This design was run with a modified .lib file in place of the original IHP SG13G2 PDK's. Gate delays, capacitances and power were changed (see the excerpt below), so these are not the results of the original IHP SG13G2. The PDK's .lef, .gds and wire RC files are unchanged.

`config.mk`:
```
export PLATFORM = ihp-sg13g2
export DESIGN_NAME = fifo_drain_reader
export DESIGN_NICKNAME = d
export VERILOG_FILES = /design/src/rtl/fifo_drain_reader_pkg.sv /design/src/rtl/fifo_drain_reader_rd_counter.sv /design/src/rtl/fifo_drain_reader.sv
export SDC_FILE = /design/constraint.sdc
export NUM_CORES = 1
export LEC_CHECK = 0
export BUFFER_PORTS_ARGS = -buffer_cell sg13g2_buf_4
export CORE_ASPECT_RATIO = 1.1
export CORE_MARGIN = 24
export CORE_UTILIZATION = 25
export DETAILED_ROUTE_END_ITERATION = 8
export LIB_FILES = /design/modified/sg13g2_stdcell_typ_1p20V_25C.lib
export MAX_ROUTING_LAYER = Metal4
export PLACE_DENSITY = 0.51
export SLEW_MARGIN = 10
export SYNTH_ARGS = -nofsm -noshare
export SYNTH_HDL_FRONTEND = slang
export SYNTH_SLANG_ARGS = --single-unit
```
`constraint.sdc`:
```
create_clock -name clk -period 1.7 [get_ports clk]
set_input_delay 0.085 -clock clk [delete_from_list [all_inputs] [get_ports clk]]
set_output_delay 0.085 -clock clk [all_outputs]
set_load 0.1 [all_outputs]
```
`src/rtl/fifo_drain_reader_pkg.sv`:
```
// Shared widths, batch size and controller state encoding for the
// result-FIFO drain reader.
package fifo_drain_reader_pkg;

  localparam int unsigned DRAIN_DW    = 21;
  localparam int unsigned DRAIN_BATCH = 4;
  localparam int unsigned DRAIN_CW    = 3;

  typedef enum logic [2:0] {
    ST_IDLE    = 3'd0,
    ST_CHECK   = 3'd1,
    ST_READ    = 3'd2,
    ST_LATCH   = 3'd3,
    ST_PRESENT = 3'd4,
    ST_DONE    = 3'd5
  } state_e;

endpackage

```
`src/rtl/fifo_drain_reader_rd_counter.sv`:
```
// Per-batch word counter: ld clears, en increments, term flags the last
// word of a batch (count == BATCH-1).
module rd_counter #(
  parameter int unsigned CW    = 3,
  parameter int unsigned BATCH = 4
) (
  input  logic          clk,
  input  logic          rst,
  input  logic          ld,
  input  logic          en,
  output logic [CW-1:0] cnt,
  output logic          term
);

  logic [CW-1:0] cnt_q;
  logic [CW-1:0] cnt_d;

  // Next count; the BATCH guard keeps the count bounded even if en misfires.
  always_comb begin
    cnt_d = cnt_q;
    if (ld) begin
      cnt_d = '0;
    end else if (en && (cnt_q != CW'(BATCH))) begin
      cnt_d = cnt_q + CW'(1);
    end else begin
      cnt_d = cnt_q;
    end
  end

  // Count register.
  always_ff @(posedge clk or posedge rst) begin
    if (rst) begin
      cnt_q <= '0;
    end else begin
      cnt_q <= cnt_d;
    end
  end

  assign cnt  = cnt_q;
  assign term = (cnt_q == CW'(BATCH - 1));

endmodule

```
`src/rtl/fifo_drain_reader.sv`:
```
// Consumer of the result FIFO: pops one word at a time, presents it on a
// valid/ready port and signals done after each batch.
module fifo_drain_reader
  import fifo_drain_reader_pkg::*;
#(
  parameter int unsigned DW    = DRAIN_DW,
  parameter int unsigned BATCH = DRAIN_BATCH,
  parameter int unsigned CW    = DRAIN_CW
) (
  input  logic          clk,
  input  logic          rst,
  input  logic          start,
  input  logic          empty,
  input  logic [DW-1:0] q,
  output logic          rdreq,
  output logic [DW-1:0] out_data,
  output logic          out_valid,
  input  logic          out_ready,
  output logic [CW-1:0] word_cnt,
  output logic          done
);

  state_e        state_q;
  state_e        state_d;
  logic [DW-1:0] out_data_q;
  logic [DW-1:0] out_data_d;
  logic          cnt_ld;
  logic          cnt_en;
  logic          cnt_term;

  rd_counter #(
    .CW    (CW),
    .BATCH (BATCH)
  ) u_rd_counter (
    .clk  (clk),
    .rst  (rst),
    .ld   (cnt_ld),
    .en   (cnt_en),
    .cnt  (word_cnt),
    .term (cnt_term)
  );

  // Controller next-state; empty is only trusted in CHECK since we are the sole reader.
  always_comb begin
    state_d    = state_q;
    out_data_d = out_data_q;
    cnt_ld     = 1'b0;
    cnt_en     = 1'b0;
    case (state_q)
      ST_IDLE: begin
        if (start) begin
          cnt_ld  = 1'b1;
          state_d = ST_CHECK;
        end else begin
          state_d = ST_IDLE;
        end
      end
      ST_CHECK: begin
        if (!empty) begin
          state_d = ST_READ;
        end else begin
          state_d = ST_CHECK;
        end
      end
      ST_READ: begin
        state_d = ST_LATCH;
      end
      ST_LATCH: begin
        out_data_d = q;
        state_d    = ST_PRESENT;
      end
      ST_PRESENT: begin
        if (out_ready) begin
          cnt_en  = 1'b1;
          state_d = cnt_term ? ST_DONE : ST_CHECK;
        end else begin
          state_d = ST_PRESENT;
        end
      end
      ST_DONE: begin
        if (start) begin
          state_d = ST_IDLE;
        end else begin
          state_d = ST_DONE;
        end
      end
      default: begin
        state_d = ST_IDLE;
      end
    endcase
  end

  // State and captured-word registers.
  always_ff @(posedge clk or posedge rst) begin
    if (rst) begin
      state_q    <= ST_IDLE;
      out_data_q <= '0;
    end else begin
      state_q    <= state_d;
      out_data_q <= out_data_d;
    end
  end

  assign rdreq     = (state_q == ST_READ);
  assign out_valid = (state_q == ST_PRESENT);
  assign done      = (state_q == ST_DONE);
  assign out_data  = out_data_q;

endmodule

```
`ihp-sg13g2_excerpts/config.mk`:
```
# Some lines of ihp-sg13g2/config.mk
# The design's config.mk overrides what is set with ?=.
export DONT_USE_CELLS += \
sg13g2_lgcp_1 \
sg13g2_sighold \
sg13g2_slgcp_1 \
sg13g2_dfrbp_2
export MIN_ROUTING_LAYER    ?= Metal2
export MAX_ROUTING_LAYER    ?= Metal5
```
`ihp-sg13g2_excerpts/tech.lef`:
```
# Some lines of ihp-sg13g2/lef/sg13g2_tech.lef
LAYER Metal2
  TYPE ROUTING ;
  DIRECTION VERTICAL ;
  PITCH 0.48 ;
  WIDTH 0.20 ;
END Metal2
LAYER Metal3
  TYPE ROUTING ;
  DIRECTION HORIZONTAL ;
  PITCH 0.42 ;
  WIDTH 0.20 ;
END Metal3
LAYER Metal4
  TYPE ROUTING ;
  DIRECTION VERTICAL ;
  PITCH 0.48 ;
  WIDTH 0.20 ;
END Metal4
LAYER Metal5
  TYPE ROUTING ;
  DIRECTION HORIZONTAL ;
  PITCH 0.42 ;
  WIDTH 0.20 ;
END Metal5
# Some lines of ihp-sg13g2/lef/sg13g2_stdcell.lef
SITE CoreSite
  CLASS CORE ;
  SIZE 0.48 BY 3.78 ;
END CoreSite
```
`ihp-sg13g2_excerpts/setRC.tcl`:
```
# Some lines of ihp-sg13g2/setRC.tcl
# kohm/um and pF/um, for estimates until the routed wires are extracted.
set_layer_rc -layer Metal2 -resistance 2.53519E-03 -capacitance 1.69121E-04
set_layer_rc -layer Metal3 -resistance 1.54329E-03 -capacitance 1.82832E-04
set_layer_rc -layer Metal4 -resistance 6.31424E-04 -capacitance 1.66454E-04
set_layer_rc -layer Metal5 -resistance 6.84051E-04 -capacitance 8.57431E-05
set_wire_rc -signal -resistance 2.07259E-03 -capacitance 1.73072E-04
set_wire_rc -clock -resistance 2.48603E-03 -capacitance 1.44812E-04
```
`ihp-sg13g2_excerpts/modified/cells.lib`:
```
/* modified .lib: these are not the original PDK's values */
/* Excerpt of the modified library that the flow read. Cells: for some kinds of gate, the type with
   the most total area after synthesis of the first run. It also covers part of the worst setup path
   after layout of the first run. Some of that path's arcs have their delay table, with only the
   index points near the path's slews and loads. Where several tables fit an arc's edges, the
   slowest sets its delay; tables that set no delay on this path are left out. Further tables are
   examples, with their first few index points only. Other cells, attributes and tables are omitted.
   */
/* /design/modified/sg13g2_stdcell_typ_1p20V_25C.lib (modified) */
library (sg13g2_stdcell_typ_1p20V_25C) {
  delay_model : table_lookup;
  capacitive_load_unit (1,pf);
  leakage_power_unit : "1pW";
  time_unit : "1ns";
  voltage_unit : "1V";
  nom_voltage : 1.2;
  power_lut_template (POWER_7x7ds1) {
    variable_1 : input_transition_time;
    variable_2 : total_output_net_capacitance;
  }
  lu_table_template (TIMING_DELAY_7x7ds1) {
    variable_1 : input_net_transition;
    variable_2 : total_output_net_capacitance;
  }
  power_lut_template (passive_POWER_7x1ds1) {
    variable_1 : input_transition_time;
  }
  cell (sg13g2_a22oi_1) {
    area : 10.8486;
    cell_leakage_power : 74.9871;
    pin (Y) {
      direction : "output";
      function : "!((A1*A2)+(B1*B2))";
      max_capacitance : 0.3;
      timing () {
        related_pin : "A1";
        timing_sense : negative_unate;
        timing_type : combinational;
        cell_rise (TIMING_DELAY_7x7ds1) {
          index_1 ("0.0186, 0.0966");
          index_2 ("0.001, 0.0234");
          values ( \
            "0.0573198, 0.196683", \
            "0.0869497, 0.231987" \
          );
        }
      }
    }
    pin (A1) {
      direction : "input";
      capacitance : 0.00220356;
    }
    pin (A2) {
      direction : "input";
      capacitance : 0.00219794;
    }
    pin (B1) {
      direction : "input";
      capacitance : 0.00215689;
    }
    pin (B2) {
      direction : "input";
      capacitance : 0.00214093;
    }
  }
  cell (sg13g2_and2_1) {
    area : 9.072;
    cell_leakage_power : 100.455;
    pin (X) {
      direction : "output";
      function : "(A*B)";
      max_capacitance : 0.3;
      timing () {
        related_pin : "A";
        timing_sense : positive_unate;
        timing_type : combinational;
        cell_rise (TIMING_DELAY_7x7ds1) {
          index_1 ("0.0186, 0.0966, 0.174");
          index_2 ("0.001, 0.0234");
          values ( \
            "0.0808829, 0.1648", \
            "0.120154, 0.205259", \
            "0.145925, 0.232038" \
          );
        }
      }
    }
    pin (A) {
      direction : "input";
      capacitance : 0.00221203;
    }
    pin (B) {
      direction : "input";
      capacitance : 0.00220642;
    }
  }
  cell (sg13g2_buf_1) {
    area : 7.2576;
    pin (X) {
      direction : "output";
      function : "A";
      max_capacitance : 0.3;
      timing () {
        related_pin : "A";
        timing_sense : positive_unate;
        timing_type : combinational;
        cell_fall (TIMING_DELAY_7x7ds1) {
          index_1 ("0.174, 0.3294, 0.6408");
          index_2 ("0.0234, 0.039");
          values ( \
            "0.171637, 0.208448", \
            "0.204318, 0.24103", \
            "0.249136, 0.285884" \
          );
        }
      }
    }
    pin (A) {
      direction : "input";
      capacitance : 0.00210495;
    }
  }
  cell (sg13g2_buf_8) {
    area : 23.5872;
    cell_leakage_power : 353.272;
    pin (X) {
      direction : "output";
      function : "A";
      max_capacitance : 2.4;
      internal_power () {
        related_pin : "A";
        rise_power (POWER_7x7ds1) {
          index_1 ("0.0186, 0.0966");
          index_2 ("0.001, 0.1872");
          values ( \
            "0.0228817, 0.0254987", \
            "0.022431, 0.0242418" \
          );
        }
      }
    }
    pin (A) {
      direction : "input";
      capacitance : 0.00796618;
    }
  }
  cell (sg13g2_dfrbpq_1) {
    area : 48.9888;
    cell_leakage_power : 331.835;
    pin (Q) {
      direction : "output";
      function : "IQ";
      max_capacitance : 0.3;
      timing () {
        related_pin : "CLK";
        timing_sense : non_unate;
        timing_type : rising_edge;
        cell_rise (TIMING_DELAY_7x7ds1) {
          index_1 ("0.0186, 0.0966, 0.174");
          index_2 ("0.0234, 0.039");
          values ( \
            "0.296885, 0.354928", \
            "0.348001, 0.4062", \
            "0.382235, 0.440419" \
          );
        }
      }
    }
    pin (CLK) {
      direction : "input";
      capacitance : 0.00293586;
      internal_power () {
        rise_power (passive_POWER_7x1ds1) {
          index_1 ("0.0186, 0.0966, 0.174");
          values ( \
            "0.0101631, 0.00980766, 0.00983195" \
          );
        }
      }
    }
    pin (D) {
      direction : "input";
      capacitance : 0.0015048;
    }
    pin (RESET_B) {
      direction : "input";
      capacitance : 0.00539186;
    }
    ff (IQ,IQN) {
      clear : "RESET_B'";
      clocked_on : "CLK";
      next_state : "D";
    }
  }
  cell (sg13g2_inv_1) {
    area : 5.4432;
    cell_leakage_power : 58.593;
    pin (Y) {
      direction : "output";
      function : "!(A)";
      max_capacitance : 0.3;
      timing () {
        related_pin : "A";
        timing_sense : negative_unate;
        timing_type : combinational;
        cell_rise (TIMING_DELAY_7x7ds1) {
          index_1 ("0.0186, 0.0966");
          index_2 ("0.001, 0.0234, 0.039");
          values ( \
            "0.0203591, 0.0840479, 0.126856", \
            "0.0394351, 0.126105, 0.170619" \
          );
        }
      }
    }
    pin (A) {
      direction : "input";
      capacitance : 0.0025807;
    }
  }
  cell (sg13g2_mux2_1) {
    area : 18.144;
    cell_leakage_power : 209.388;
    pin (X) {
      direction : "output";
      function : "(!S*A0)+(S*A1)";
      max_capacitance : 0.3;
      internal_power () {
        related_pin : "S";
        rise_power (POWER_7x7ds1) {
          index_1 ("0.0186, 0.0966");
          index_2 ("0.001, 0.0234, 0.039");
          values ( \
            "0.00962138, 0.0100248, 0.010054", \
            "0.00952456, 0.00990753, 0.00996944" \
          );
        }
      }
    }
    pin (A0) {
      direction : "input";
      capacitance : 0.00189077;
    }
    pin (A1) {
      direction : "input";
      capacitance : 0.00196153;
    }
    pin (S) {
      direction : "input";
      capacitance : 0.00343421;
    }
  }
  cell (sg13g2_mux2_2) {
    area : 19.9584;
    pin (X) {
      direction : "output";
      function : "(!S*A0)+(S*A1)";
      max_capacitance : 0.6;
      timing () {
        related_pin : "S";
        timing_sense : negative_unate;
        timing_type : combinational;
        when : "(A0 * !A1)";
        cell_rise (TIMING_DELAY_7x7ds1) {
          index_1 ("0.0966, 0.174, 0.3294");
          index_2 ("0.001, 0.0468");
          values ( \
            "0.1401, 0.207745", \
            "0.15831, 0.225871", \
            "0.184014, 0.251654" \
          );
        }
      }
    }
    pin (A0) {
      direction : "input";
      capacitance : 0.00188501;
    }
    pin (A1) {
      direction : "input";
      capacitance : 0.00195518;
    }
    pin (S) {
      direction : "input";
      capacitance : 0.00342868;
    }
  }
  cell (sg13g2_nand3b_1) {
    area : 12.7008;
    cell_leakage_power : 126.453;
    pin (Y) {
      direction : "output";
      function : "!(!A_N*B*C)";
      max_capacitance : 0.3;
      timing () {
        related_pin : "C";
        timing_sense : negative_unate;
        timing_type : combinational;
        cell_fall (TIMING_DELAY_7x7ds1) {
          index_1 ("0.0966, 0.174, 0.3294");
          index_2 ("0.0234, 0.039");
          values ( \
            "0.285958, 0.404039", \
            "0.318815, 0.438433", \
            "0.375323, 0.501732" \
          );
        }
      }
    }
    pin (A_N) {
      direction : "input";
      capacitance : 0.00155579;
    }
    pin (B) {
      direction : "input";
      capacitance : 0.00208116;
    }
    pin (C) {
      direction : "input";
      capacitance : 0.00209289;
    }
  }
  cell (sg13g2_nor2b_2) {
    area : 12.7008;
    cell_leakage_power : 135.799;
    pin (Y) {
      direction : "output";
      function : "!(A+!B_N)";
      max_capacitance : 0.6;
      timing () {
        related_pin : "A";
        timing_sense : negative_unate;
        timing_type : combinational;
        cell_rise (TIMING_DELAY_7x7ds1) {
          index_1 ("0.0186, 0.0966, 0.174");
          index_2 ("0.001, 0.0468");
          values ( \
            "0.0276497, 0.150226", \
            "0.0461748, 0.182019", \
            "0.0555329, 0.21224" \
          );
        }
      }
    }
    pin (A) {
      direction : "input";
      capacitance : 0.00408359;
    }
    pin (B_N) {
      direction : "input";
      capacitance : 0.00192994;
    }
  }
  cell (sg13g2_o21ai_1) {
    area : 9.072;
    cell_leakage_power : 101.312;
    pin (Y) {
      direction : "output";
      function : "!((A1+A2)*B1)";
      max_capacitance : 0.3;
      timing () {
        related_pin : "A1";
        timing_sense : negative_unate;
        timing_type : combinational;
        cell_rise (TIMING_DELAY_7x7ds1) {
          index_1 ("0.0186, 0.0966");
          index_2 ("0.001, 0.0234");
          values ( \
            "0.0915729, 0.306369", \
            "0.130627, 0.350764" \
          );
        }
      }
    }
    pin (A1) {
      direction : "input";
      capacitance : 0.0028321;
    }
    pin (A2) {
      direction : "input";
      capacitance : 0.0028061;
    }
    pin (B1) {
      direction : "input";
      capacitance : 0.00269609;
    }
  }
  cell (sg13g2_or2_1) {
    area : 9.072;
    cell_leakage_power : 71.2349;
    pin (X) {
      direction : "output";
      function : "(A+B)";
      max_capacitance : 0.3;
      timing () {
        related_pin : "A";
        timing_sense : positive_unate;
        timing_type : combinational;
        cell_rise (TIMING_DELAY_7x7ds1) {
          index_1 ("0.0186, 0.0966, 0.174");
          index_2 ("0.001, 0.0234");
          values ( \
            "0.0789134, 0.171277", \
            "0.130943, 0.224039", \
            "0.164496, 0.25881" \
          );
        }
      }
    }
    pin (A) {
      direction : "input";
      capacitance : 0.00219719;
    }
    pin (B) {
      direction : "input";
      capacitance : 0.00204444;
    }
  }
}
```
(results with the modified .lib)
; Word-level counts from Yosys, hierarchy flattened
; Cells that the tools add are included.
[totals]
word_cells = 26
out_inout_bits = 27
ff_bits = 27
[classes]
reduce_logical = 3
n_mux = 12
add_sub_neg = 1
eq_ne = 7
[ops]
columns = op, n
row1 = $pmux W3 S6, 1
row2 = $mux W3, 5
row3 = $eq A3 B2 Y1 const B, 3
row4 = $eq A3 B3 Y1 const B, 2
row5 = $mux W1, 5
row6 = $add A3 B1 Y3 const B, 1
row7 = $eq A3 B1 Y1 const B, 1
row8 = $logic_not A3 Y1, 1
row9 = $ne A3 B3 Y1 const B, 1
row10 = $mux W2, 1
row11 = $reduce_bool A2 Y1, 1
row12 = $logic_and A1 B1 Y1, 1

; Longest topological paths before layout
; Gate-level depths: netlist of the first run.
[logic_depth]
word_depth = 5
mapped_depth = 4
ltp_nobuf = 3

; By module
; A second synthesis of the first run with hierarchy kept.
[hier_totals]
cells_unflattened = 87
hier_area_um2 = 2097.4
[by_module_without_submodules]
columns = mod, area_each_um2, cells_each, seq_area_each_um2, instances
row1 = fifo_drain_reader, 1830.7, 71, 1175.7, 1
row2 = rd_counter, 266.7, 16, 147.0, 1

; Worst setup path before layout of the first run
; OpenSTA, ideal clock, no wires.
[synth_timing]
path_type = flip-flop to flip-flop
from = register u_rd_counter.cnt_q[1], in the netlist u_rd_counter.cnt[1]
to = register u_rd_counter.cnt_q[0], in the netlist u_rd_counter.cnt[0]
arrival_ns = 1.065
stages_incl_launch_ff = 4
setup_slack_ns = 0.459
setup_ns = 0.176
cell_sequence = dfrbpq_1 -> nand2b_1 -> nand4_1 -> a22oi_1
[synth_via]
elab_chain_cells = 3
[synth_rtl]
columns = element, line
row1 = "start, declared", fifo_drain_reader_rd_counter.sv:15  ; logic [CW-1:0] cnt_q;
row2 = "start signal, assigned", fifo_drain_reader_rd_counter.sv:35  ; cnt_q <= cnt_d;
row3 = $ne A3 B3 Y1, fifo_drain_reader_rd_counter.sv:23  ; end else if (en && (cnt_q != CW'(BATCH))) begin
row4 = $logic_and A1 B1 Y1, fifo_drain_reader_rd_counter.sv:23
row5 = $reduce_bool A2 Y1 (no line), --
; No other way between the ends.
; A chain may end at the register's enable or synchronous reset.

; Worst setup path after layout of the first run
[layout_timing]
from = register state_q[1]
to = register out_data_q[8], in the netlist out_data[8]
[layout_via]
elab_chain_cells = 1
[layout_rtl]
columns = element, line
row1 = "start, declared", fifo_drain_reader.sv:23  ; state_e state_q;
row2 = "start signal, assigned", fifo_drain_reader.sv:99  ; state_q <= state_d;
row3 = $eq A3 B2 Y1, fifo_drain_reader.sv:49  ; case (state_q)
row4 = "end signal, assigned", fifo_drain_reader.sv:100  ; out_data_q <= out_data_d;
row5 = "end, declared", fifo_drain_reader.sv:25  ; logic [DW-1:0] out_data_q;
; No other way between the ends.

; Cells and area after synthesis of the first run, for the excerpt's cell types
[synth_cell_usage]
columns = cell, n, area_um2
row1 = dfrbpq_1, 27, 1322.7
row2 = mux2_1, 22, 399.2
row3 = buf_8, 2, 47.2
row4 = mux2_2, 2, 39.9
row5 = inv_1, 7, 38.1
row6 = and2_1, 4, 36.3
row7 = nand3b_1, 2, 25.4
row8 = nor2b_2, 2, 25.4
row9 = a22oi_1, 2, 21.7
row10 = o21ai_1, 2, 18.1
row11 = or2_1, 1, 9.1
row12 = other types (10), 16, 159.7
row13 = total, 89, 2142.7

; Slew, load and delay along the final worst setup path of the first run
; Extracted parasitics: loads include the wires, and delays are computed at the effective capacitance, not at the whole load.
[layout_path_start]
path_type = flip-flop to flip-flop
launch_clk_at_ns = 0.2022
[layout_arcs]
columns = cell, pins, edge_in_out, wire_delay_in_ns, in_slew_ns, load_cap_pF, cell_delay_ns, out_arrival_ns
row1 = dfrbpq_1, CLK -> Q, rise -> rise, 0.0000, 0.0540, 0.0274, 0.3347, 0.5369
row2 = nand3b_1, C -> Y, rise -> fall, 0.0002, 0.1566, 0.0302, 0.3632, 0.9003
row3 = buf_1, A -> X, fall -> fall, 0.0002, 0.3396, 0.0307, 0.2227, 1.1233
row4 = mux2_2, S -> X, fall -> rise, 0.0003, 0.1091, 0.0019, 0.1444, 1.2680
[layout_path_end]
arrival_ns = 1.2680
t_required_ns = 1.7526
setup_slack_ns = 0.4846

(results with the modified .lib)
==> results of run 1 <==
power by group:
part	switching [mW]	total, mW	internal (mW)
clock network	0.135	0.215	0.0806
registers	0.104	1.27	1.16
logic	1.19	1.63	0.437
layout by cell type (no fill, tap or decap), drive strengths merged:
cell type / count
nand2b: 2
buf: 65
o21ai: 2
nor2b: 4
a221oi: 1
dfrbpq: 27
and2: 4
mux2: 24
nand3: 1
inv: 7
or2: 1
nand4: 2
a22oi: 2
a21o: 1
nor2: 3
nor4: 1
nand3b: 2
a21oi: 2
stage by stage:
step | utilization, % | total power, mW | std cells
after CTS | 35.87 | 3.151 | 151
after global routing | 35.87 | 3.254 | 151
after global placement | 34.82 | 2.921 | 145
after floorplan | - | 2.580 | 89
after detailed placement | 34.82 | 2.932 | 145
final | 35.87 | 3.111 | 151
registers in the layout, indices dropped and copies added (netlist names):
register / flops
u_rd_counter.cnt: 3
state_q: 3
out_data: 21
per-layer routing:
layer | wire, um | global-route usage (%) | vias to the layer above
Metal2 | 2175 | 7.128 | 352
Metal3 | 2511 | 5.916 | 2
Metal1 | - | - | 458
Metal4 | 6 | 0 | 0
Metal5 | 0 | - | -
cell type report:
class	count	area, um^2
fill	516	5323
multi-input combinational	52	720.3
timing repair buffer	59	809.2
inverter	7	38.10
sequential	27	1323
clock buffer	6	87.09
logic make-up (layout without fill, tap and decap cells):
kind of cell    Yosys count  count (layout)  synth area share, %
buf+inv                  10              72                4.657
flops                    27              27                61.73
compound gates            8               8                3.976
mux                      24              24                20.49
simple gates             20              20                9.145
worst reg2reg max path: stages, from the launching register on:
cell,delay [ns]
sg13g2_dfrbpq_1,0.33
sg13g2_nand3b_1,0.36
sg13g2_buf_1,0.22
sg13g2_mux2_2,0.14
worst max path at each step:
stage / endpoint / cells past startpoint / slack [ns]
6_report: out_data[8]$_DFFE_PP0P_ / 3 / 0.48
5_1_grt: out_data[17]$_DFFE_PP0P_ / 3 / 0.34
4_1_cts: out_data[8]$_DFFE_PP0P_ / 3 / 0.45
3_5_place_dp: out_data[9]$_DFFE_PP0P_ / 3 / 0.47
3_3_place_gp: out_data[8]$_DFFE_PP0P_ / 3 / 0.57
2_1_floorplan: u_rd_counter.cnt[0]$_DFFE_PP0P_ / 3 / 0.46
==> results.txt, run 1 <==
The tools report the worst reg2reg path endpoint as out_data[8]$_DFFE_PP0P_. The critical path goes through nand3b_1 -> buf_1 -> mux2_2. The initial utilization of the core area, before any placement, comes to 25.81%. The minimum setup slack among reg-to-reg paths was 0.48 ns. At the pin with the least slew margin, the transition time is 0.3396 ns. Based on the critical path, the design can be clocked at up to 0.8228 GHz.

The tools report the number of hold-repair buffers added at the cts stage as 0. The area share of the leading cell type in the synthesized netlist was 61.73%. The worst path in the final design needs a cycle of 1.215 ns, including I/O delays and setup. The clock drives 27 sinks.

The die covers 19770 um^2. The hold violation total from the final report was 0. Summed over all instances, the cell type with the most area after synthesis is sg13g2_dfrbpq_1. Element type at the critical path end: a register.

STA classifies the critical path startpoint as a register. Summed over all nets, the half-perimeter wirelength after detailed placement is 3944 um. The worst hold path begins at q[10]. The slowest stage of the critical path belongs to the cell sg13g2_nand3b_1. Pin count of the biggest net entering global routing: 9. The wire length per cell is 31.09 um, and the number of max-fanout violations in the final report is 0. The peak supply drop was 0.004088 V.

Final weighted congestion in routability-driven placement: 0.6588. The count of distinct cell types in the synthesized netlist came out at 21. The tools report the via total after detailed routing as 812. The H-tree generated during clock tree synthesis spans 2 levels. The final net count came out at 178.

The first-pass iteration count of the detailed router was 2; the post-cts gate resize count was 0. The tools report the initial antenna violation count as 0. Synthesis produced 89 cells. The worst hold path belongs to the class in -> reg. The logs give 5 for the total CTS buffers and 0.4695 ns for the worst setup timing slack at the placement stage.

Setup repair after global routing left no endpoint under its margin. Sorting the synthesized cells by area gives the leading types as sg13g2_dfrbpq_1 (62%), sg13g2_mux2_1 (19%), sg13g2_buf_8 (2.2%). The placed instances occupy a cell area of 2890 um^2. On the final layout, the worst hold slack is 0.06602 ns. For the residual antenna-violating net count after detailed routing, the log shows 0. The final-report max-slew violation count came out at 0. The tools report the root buffer cell as sg13g2_buf_4. The count of port buffers added during placement is 52. The run finished with clean final reports. The clock passes through at most 2 buffers. Largest incremental delay on the critical path: 0.36 ns. Dividing the synthesized area by the synthesized cell count gives 24.08 um^2. For the summed negative setup slack over all endpoints, the log shows 0 ns.

The later pin in the worst-skew pair is clocked with a latency of 0.20 ns. Post-CTS timing repair inserted 0 buffers for setup. For hold timing, the worst endpoint is out_data[10]$_DFFE_PP0P_. After synthesis, the most frequently instantiated cells are sg13g2_dfrbpq_1 (27), sg13g2_mux2_1 (22), sg13g2_inv_1 (7). The global-route wire length before repair is 6890 um. During tapcell insertion the tool placed 0 well taps.

The cell area that synthesis handed to floorplanning was 2143 um^2. The run gives 25 as the number of core rows. The global-route usage over all layers was 4.464%.

Along the worst path, the maximum fanout reaches 7. The die is 136.3 um wide. The most used flip-flop cell after synthesis is sg13g2_dfrbpq_1. Synthesized net count: 115.

In this run the critical register-to-register path is launched from state_q[1]$_DFF_PP0_. The cell count of the worst hold path is 2. The logs give 922 for the number of global-route vias before repair and 53 for the number of I/O pins. The buffer and inverter count on the worst path was 1; the clock skew was 0.004430 ns.

The critical path class was reg -> reg. TritonCTS built the clock tree. The antenna diode count is 0.

Number of DRC violations after detailed-routing iteration 0: 18. The worst path uses 71.50% of the clock period. For the worst flop-to-flop path, the logic depth is 3.

The cell family with the largest share of critical-path delay is simple AND/OR/NAND/NOR gates. For this run, the register share of the synthesized area comes to 61.73%. The final layout contains routed wiring with a total length of 4694 um.

The worst relative slew slack was 86.46%; the reported max-cap violation count was 0. The critical path starts at state_q[1]$_DFF_PP0_. STA puts the critical path data required time at 1.75 ns. Setup violations remaining at the end of the flow were counted as 0.

For this design the static power due to leakage is 255.3 nW. For the placeable core area, the log shows 8301 um^2. The most common cell in the synthesized netlist is sg13g2_dfrbpq_1. The number of warnings issued by yosys was 1. Synthesis inferred 27 register bits. The final design instance area without fill was 2977 um^2. For this run, design rule violations remaining after detail routing come to 0.

For the worst setup path, the data arrival time is 1.27 ns. The die extent in y was 145.1 um; the leftover overflow at the end of global routing was 0. Compared with the post-synthesis result, the final layout area differs by 38.95%. The total power density per cell area is 1045 nW/um^2.

Dividing the detail-routed via count by the number of cells gives 5.377. Clock-pin slew was measured on the worst setup and hold paths at 0.05 ns. The setup slack after layout is 0.4846 ns, and the fraction of layout instances using a drive strength above 1 is 42.38%.
Note: power is estimated with default switching activity, not from simulation.
==> inputs of run 2 (changes only) <==
--- a/config.mk
+++ b/config.mk
@@ -12,7 +12,7 @@
 export DETAILED_ROUTE_END_ITERATION = 8
 export LIB_FILES = /design/modified/sg13g2_stdcell_typ_1p20V_25C.lib
 export MAX_ROUTING_LAYER = Metal4
-export PLACE_DENSITY = 0.51
+export PLACE_DENSITY = 0.53
 export SLEW_MARGIN = 10
 export SYNTH_ARGS = -nofsm -noshare
 export SYNTH_HDL_FRONTEND = slang
==> constraint.sdc (replaced) <==
create_clock -name clk -period 1.1 [get_ports clk]
set_input_delay 0.055 -clock clk [delete_from_list [all_inputs] [get_ports clk]]
set_output_delay 0.055 -clock clk [all_outputs]
set_load 0.1 [all_outputs]
(results with the modified .lib)
==> run 2 against run 1 <==
Against the previous run:
- via count is 6.7% higher
- first-iteration DRC count up 44%
- worst hold slack lost 0.042 ns
- critical path depth increased by 1
- clock power increased by 67%
- non-clock buffer count rose by 6
- register-to-register slack got worse by 0.43 ns
- sequential power increased by 54%
- final area increased by 3.4%
- fmax increased by 16%
- sequential share of layout area decreased by 1.3 points
- die area is the same
- critical endpoint is now u_rd_counter.cnt[2]$_DFFE_PP0P_
- largest power group unchanged
- highest routed layer unchanged
==> results.txt, run 2 (synthesis gave the netlist of run 1 again) <==
For the sink count of the clock tree, the log shows 27 (unchanged). The summed negative setup slack over all endpoints is 0 ns (unchanged). The signal on the critical path passes through nor2b_2 -> buf_1 -> nand4_1 -> mux2_1. The tools report the number of remaining DRC errors as 0 (unchanged). The global routing Metal2 resource utilization came out at 7.650% (+0.52 points). Number of flip-flops under the largest register name: 21 (unchanged). For the final net count, the log shows 184 (+3.4%). TritonCTS built the clock tree. The clock skew came out at 0.01125 ns (+0.006822 ns). The die extent in y was 145.1 um (unchanged); the number of hold-repair buffers added at the cts stage was 0 (unchanged). The final cell count without fillers came out at 159 (+5.3%). For the Metal3 track demand over resource, the log shows 6.081% (+0.16 points). The kind of cell with the highest combined delay along the critical path is flip-flops. The maximum root-to-sink buffer count was 2 (unchanged).

The worst hold path begins at q[6]. Placeable core area: 8301 um^2 (unchanged). The most critical setup path has its startpoint at state_q[2]$_DFF_PP0_. The total routed wire length on the Metal2 layer is 2353 um (+8.2%). The logs give 26 (+8) for the number of DRC violations after detailed-routing iteration 0 and 1.10 ns (-0.17 ns) for the data arrival at the endpoint of the critical path. The tools report the element type at the critical path end as a register.

The startpoint of the worst-slack reg-to-reg timing path was state_q[2]$_DFF_PP0_. The wire length per cell is 30.64 um (-1.4%). Relative to the synthesized area, the layout overhead comes to 43.69%. The antenna diode count came out at 0 (unchanged). The slowest stage of the critical path is the sg13g2_dfrbpq_1 cell.

Buffer and inverter count on the worst path: 1 (unchanged). The number of global-route vias before repair is 958 (+3.9%), and the largest driver fanout on the critical path is 6 (-1). The most used routing layer in global routing is Metal2. The tools report the Metal3 wirelength from detailed routing as 2460 um (-2.0%).

The global-route track usage on Metal4 is 0.02270% (+0.023 points), and the worst path required time is 1.15 ns (-0.60 ns). For the residual antenna-violating net count after detailed routing, the log shows 0 (unchanged). The top cell types in the final layout, fill and taps aside, are sg13g2_buf_4 (55), sg13g2_dfrbpq_1 (24), sg13g2_mux2_1 (22). Via total after detailed routing: 866 (+6.7%). The path category of the worst min-delay check is in -> reg.

The global-route wire length before repair was 7149 um (+3.8%); the total power density per cell area was 1595 nW/um^2 (+53%). The die extent in x was 136.3 um (unchanged). The leftover overflow at the end of global routing was 0 (unchanged); the share of the clock period used by the worst path was 94.85% (+23 points). The logs give 2 (unchanged) for the CTS H-tree depth and 0.02437 ns (-0.04165 ns) for the minimum hold slack. Largest incremental delay on the critical path: 0.31 ns (-0.05 ns). The tools report the highest clock rate as 0.9585 GHz (+16%).

The number of max-fanout violations in the final report was 0 (unchanged). The flow ran to the end, and the final reports show no timing, DRC or antenna violations. The root buffer cell chosen for the clock tree is sg13g2_buf_4. The reported max-cap violation count was 0 (unchanged).

The total CTS buffers was 5 (unchanged); the register clock-pin slew on the reported worst setup and hold paths was 0.06 ns (about the same). The pin count of the biggest net entering global routing was 9 (unchanged). STA classifies the critical path startpoint as a register. The routed wire length came out at 4872 um (+3.8%). Setup repair after global routing could not meet its margin everywhere. The effective utilization at floorplan came out at 25.81% (unchanged). The leading cell type in the layout, fill and taps excluded was sg13g2_buf_4. Placed wire-length estimate after detailed placement: 4076 um (+3.3%).

Final-report max-slew violation count: 0 (unchanged). The number of cells after detailed placement was 147 (+1.4%). The fraction of layout instances using a drive strength above 1 is 45.28% (+2.9 points). The logs give 0 (unchanged) for the final-report setup violation count and 0.21 ns (about the same) for the worst-skew pair later-pin latency. First-pass iteration count of the detailed router: 4 (+2). The hold violation total from the final report is 0 (unchanged), and the number of core rows is 25 (unchanged).

The final weighted congestion in routability-driven placement was 0.6347 (-3.7%). The worst relative slew slack was 90.20% (+3.7 points); the number of I/O pins was 53 (unchanged). The final critical path time including I/O delays and setup works out to 1.043 ns (-0.1721 ns).

The tools report the initial antenna violation count as 0 (unchanged). The critical path is of the reg -> reg type. The area enclosed by the die boundary was 19770 um^2 (unchanged); the sum of Metal4 wire segment lengths after detailed routing was 58 um (+870%).

The count of port buffers added during placement was 52 (unchanged); the peak supply drop was 0.01104 V (+170%). Number of vias per cell after detailed routing: 5.447 (+1.3%). For the number of tap cells added at floorplan, the log shows 0 (unchanged). For the leakage power total, the log shows 248.7 nW (-2.6%). The count of filler cells inserted in the layout is 528 (+2.3%), and the transition at the pin with the smallest max-transition slack is 0.2457 ns (-0.09386 ns). The run gives 4.695% (+0.23 points) as the global-route usage over all layers.
==> run 2: layer usage <==
layer / vias to the layer above / part of all wire [%]
Metal3: 11 / 50
Metal2: 384 / 48
Metal5: - / 0
Metal1: 471 / -
Metal4: 0 / 1.2
==> run 2: power by group <==
group	total (mW)	internal [mW]	switching [mW]
sequential	1.96	1.80	0.158
clock	0.359	0.137	0.221
combinational	2.59	0.714	1.88
total	4.91	2.65	2.26
==> run 2: metrics by stage <==
stage               setup WS (ns)  instance area [um^2]  utilization [%]  total power, mW
finish                    0.05670                  3079            37.09            4.912
global route            -0.003845                  3079            37.09            5.139
CTS                     -0.002128                  3034            36.55            4.947
detailed placement        0.05301                  2908            35.04            4.561
global placement           0.1436                  2908            35.04            4.528
floorplan                 0.09995                  2148                -            3.991
==> run 2: worst paths after layout <==
path	end	slack (ns)	cells after the start
setup / recovery	u_rd_counter.cnt[2]$_DFFE_PP0P_	0.06	4
hold / removal	out_data[6]$_DFFE_PP0P_	0.02	2
setup reg to reg	u_rd_counter.cnt[2]$_DFFE_PP0P_	0.06	4
hold reg to reg	out_data[17]$_DFFE_PP0P_	0.38	1
max in group asynchronous	out_data[20]$_DFFE_PP0P_	0.56	3
min in group asynchronous	out_data[1]$_DFFE_PP0P_	0.19	2
==> run 2: layout make-up <==
| type | count | area, um^2 | area share (%) |
|---|---|---|---|
| flip-flops and latches | 27 | 1328 | 43.13 |
| clock buffers | 8 | 101.6 | 3.300 |
| repair buffers | 65 | 885.4 | 28.76 |
| multi-input cells | 52 | 725.8 | 23.57 |
| inverters | 7 | 38.10 | 1.237 |
==> run 2: timing repair <==
| action | in CTS | in global routing |
|---|---|---|
| gates resized for setup | 4 | 5 |
| setup buffers | 0 | 4 |
| setup endpoints to repair | 2 | 23 |
| pin swaps | 0 | 1 |
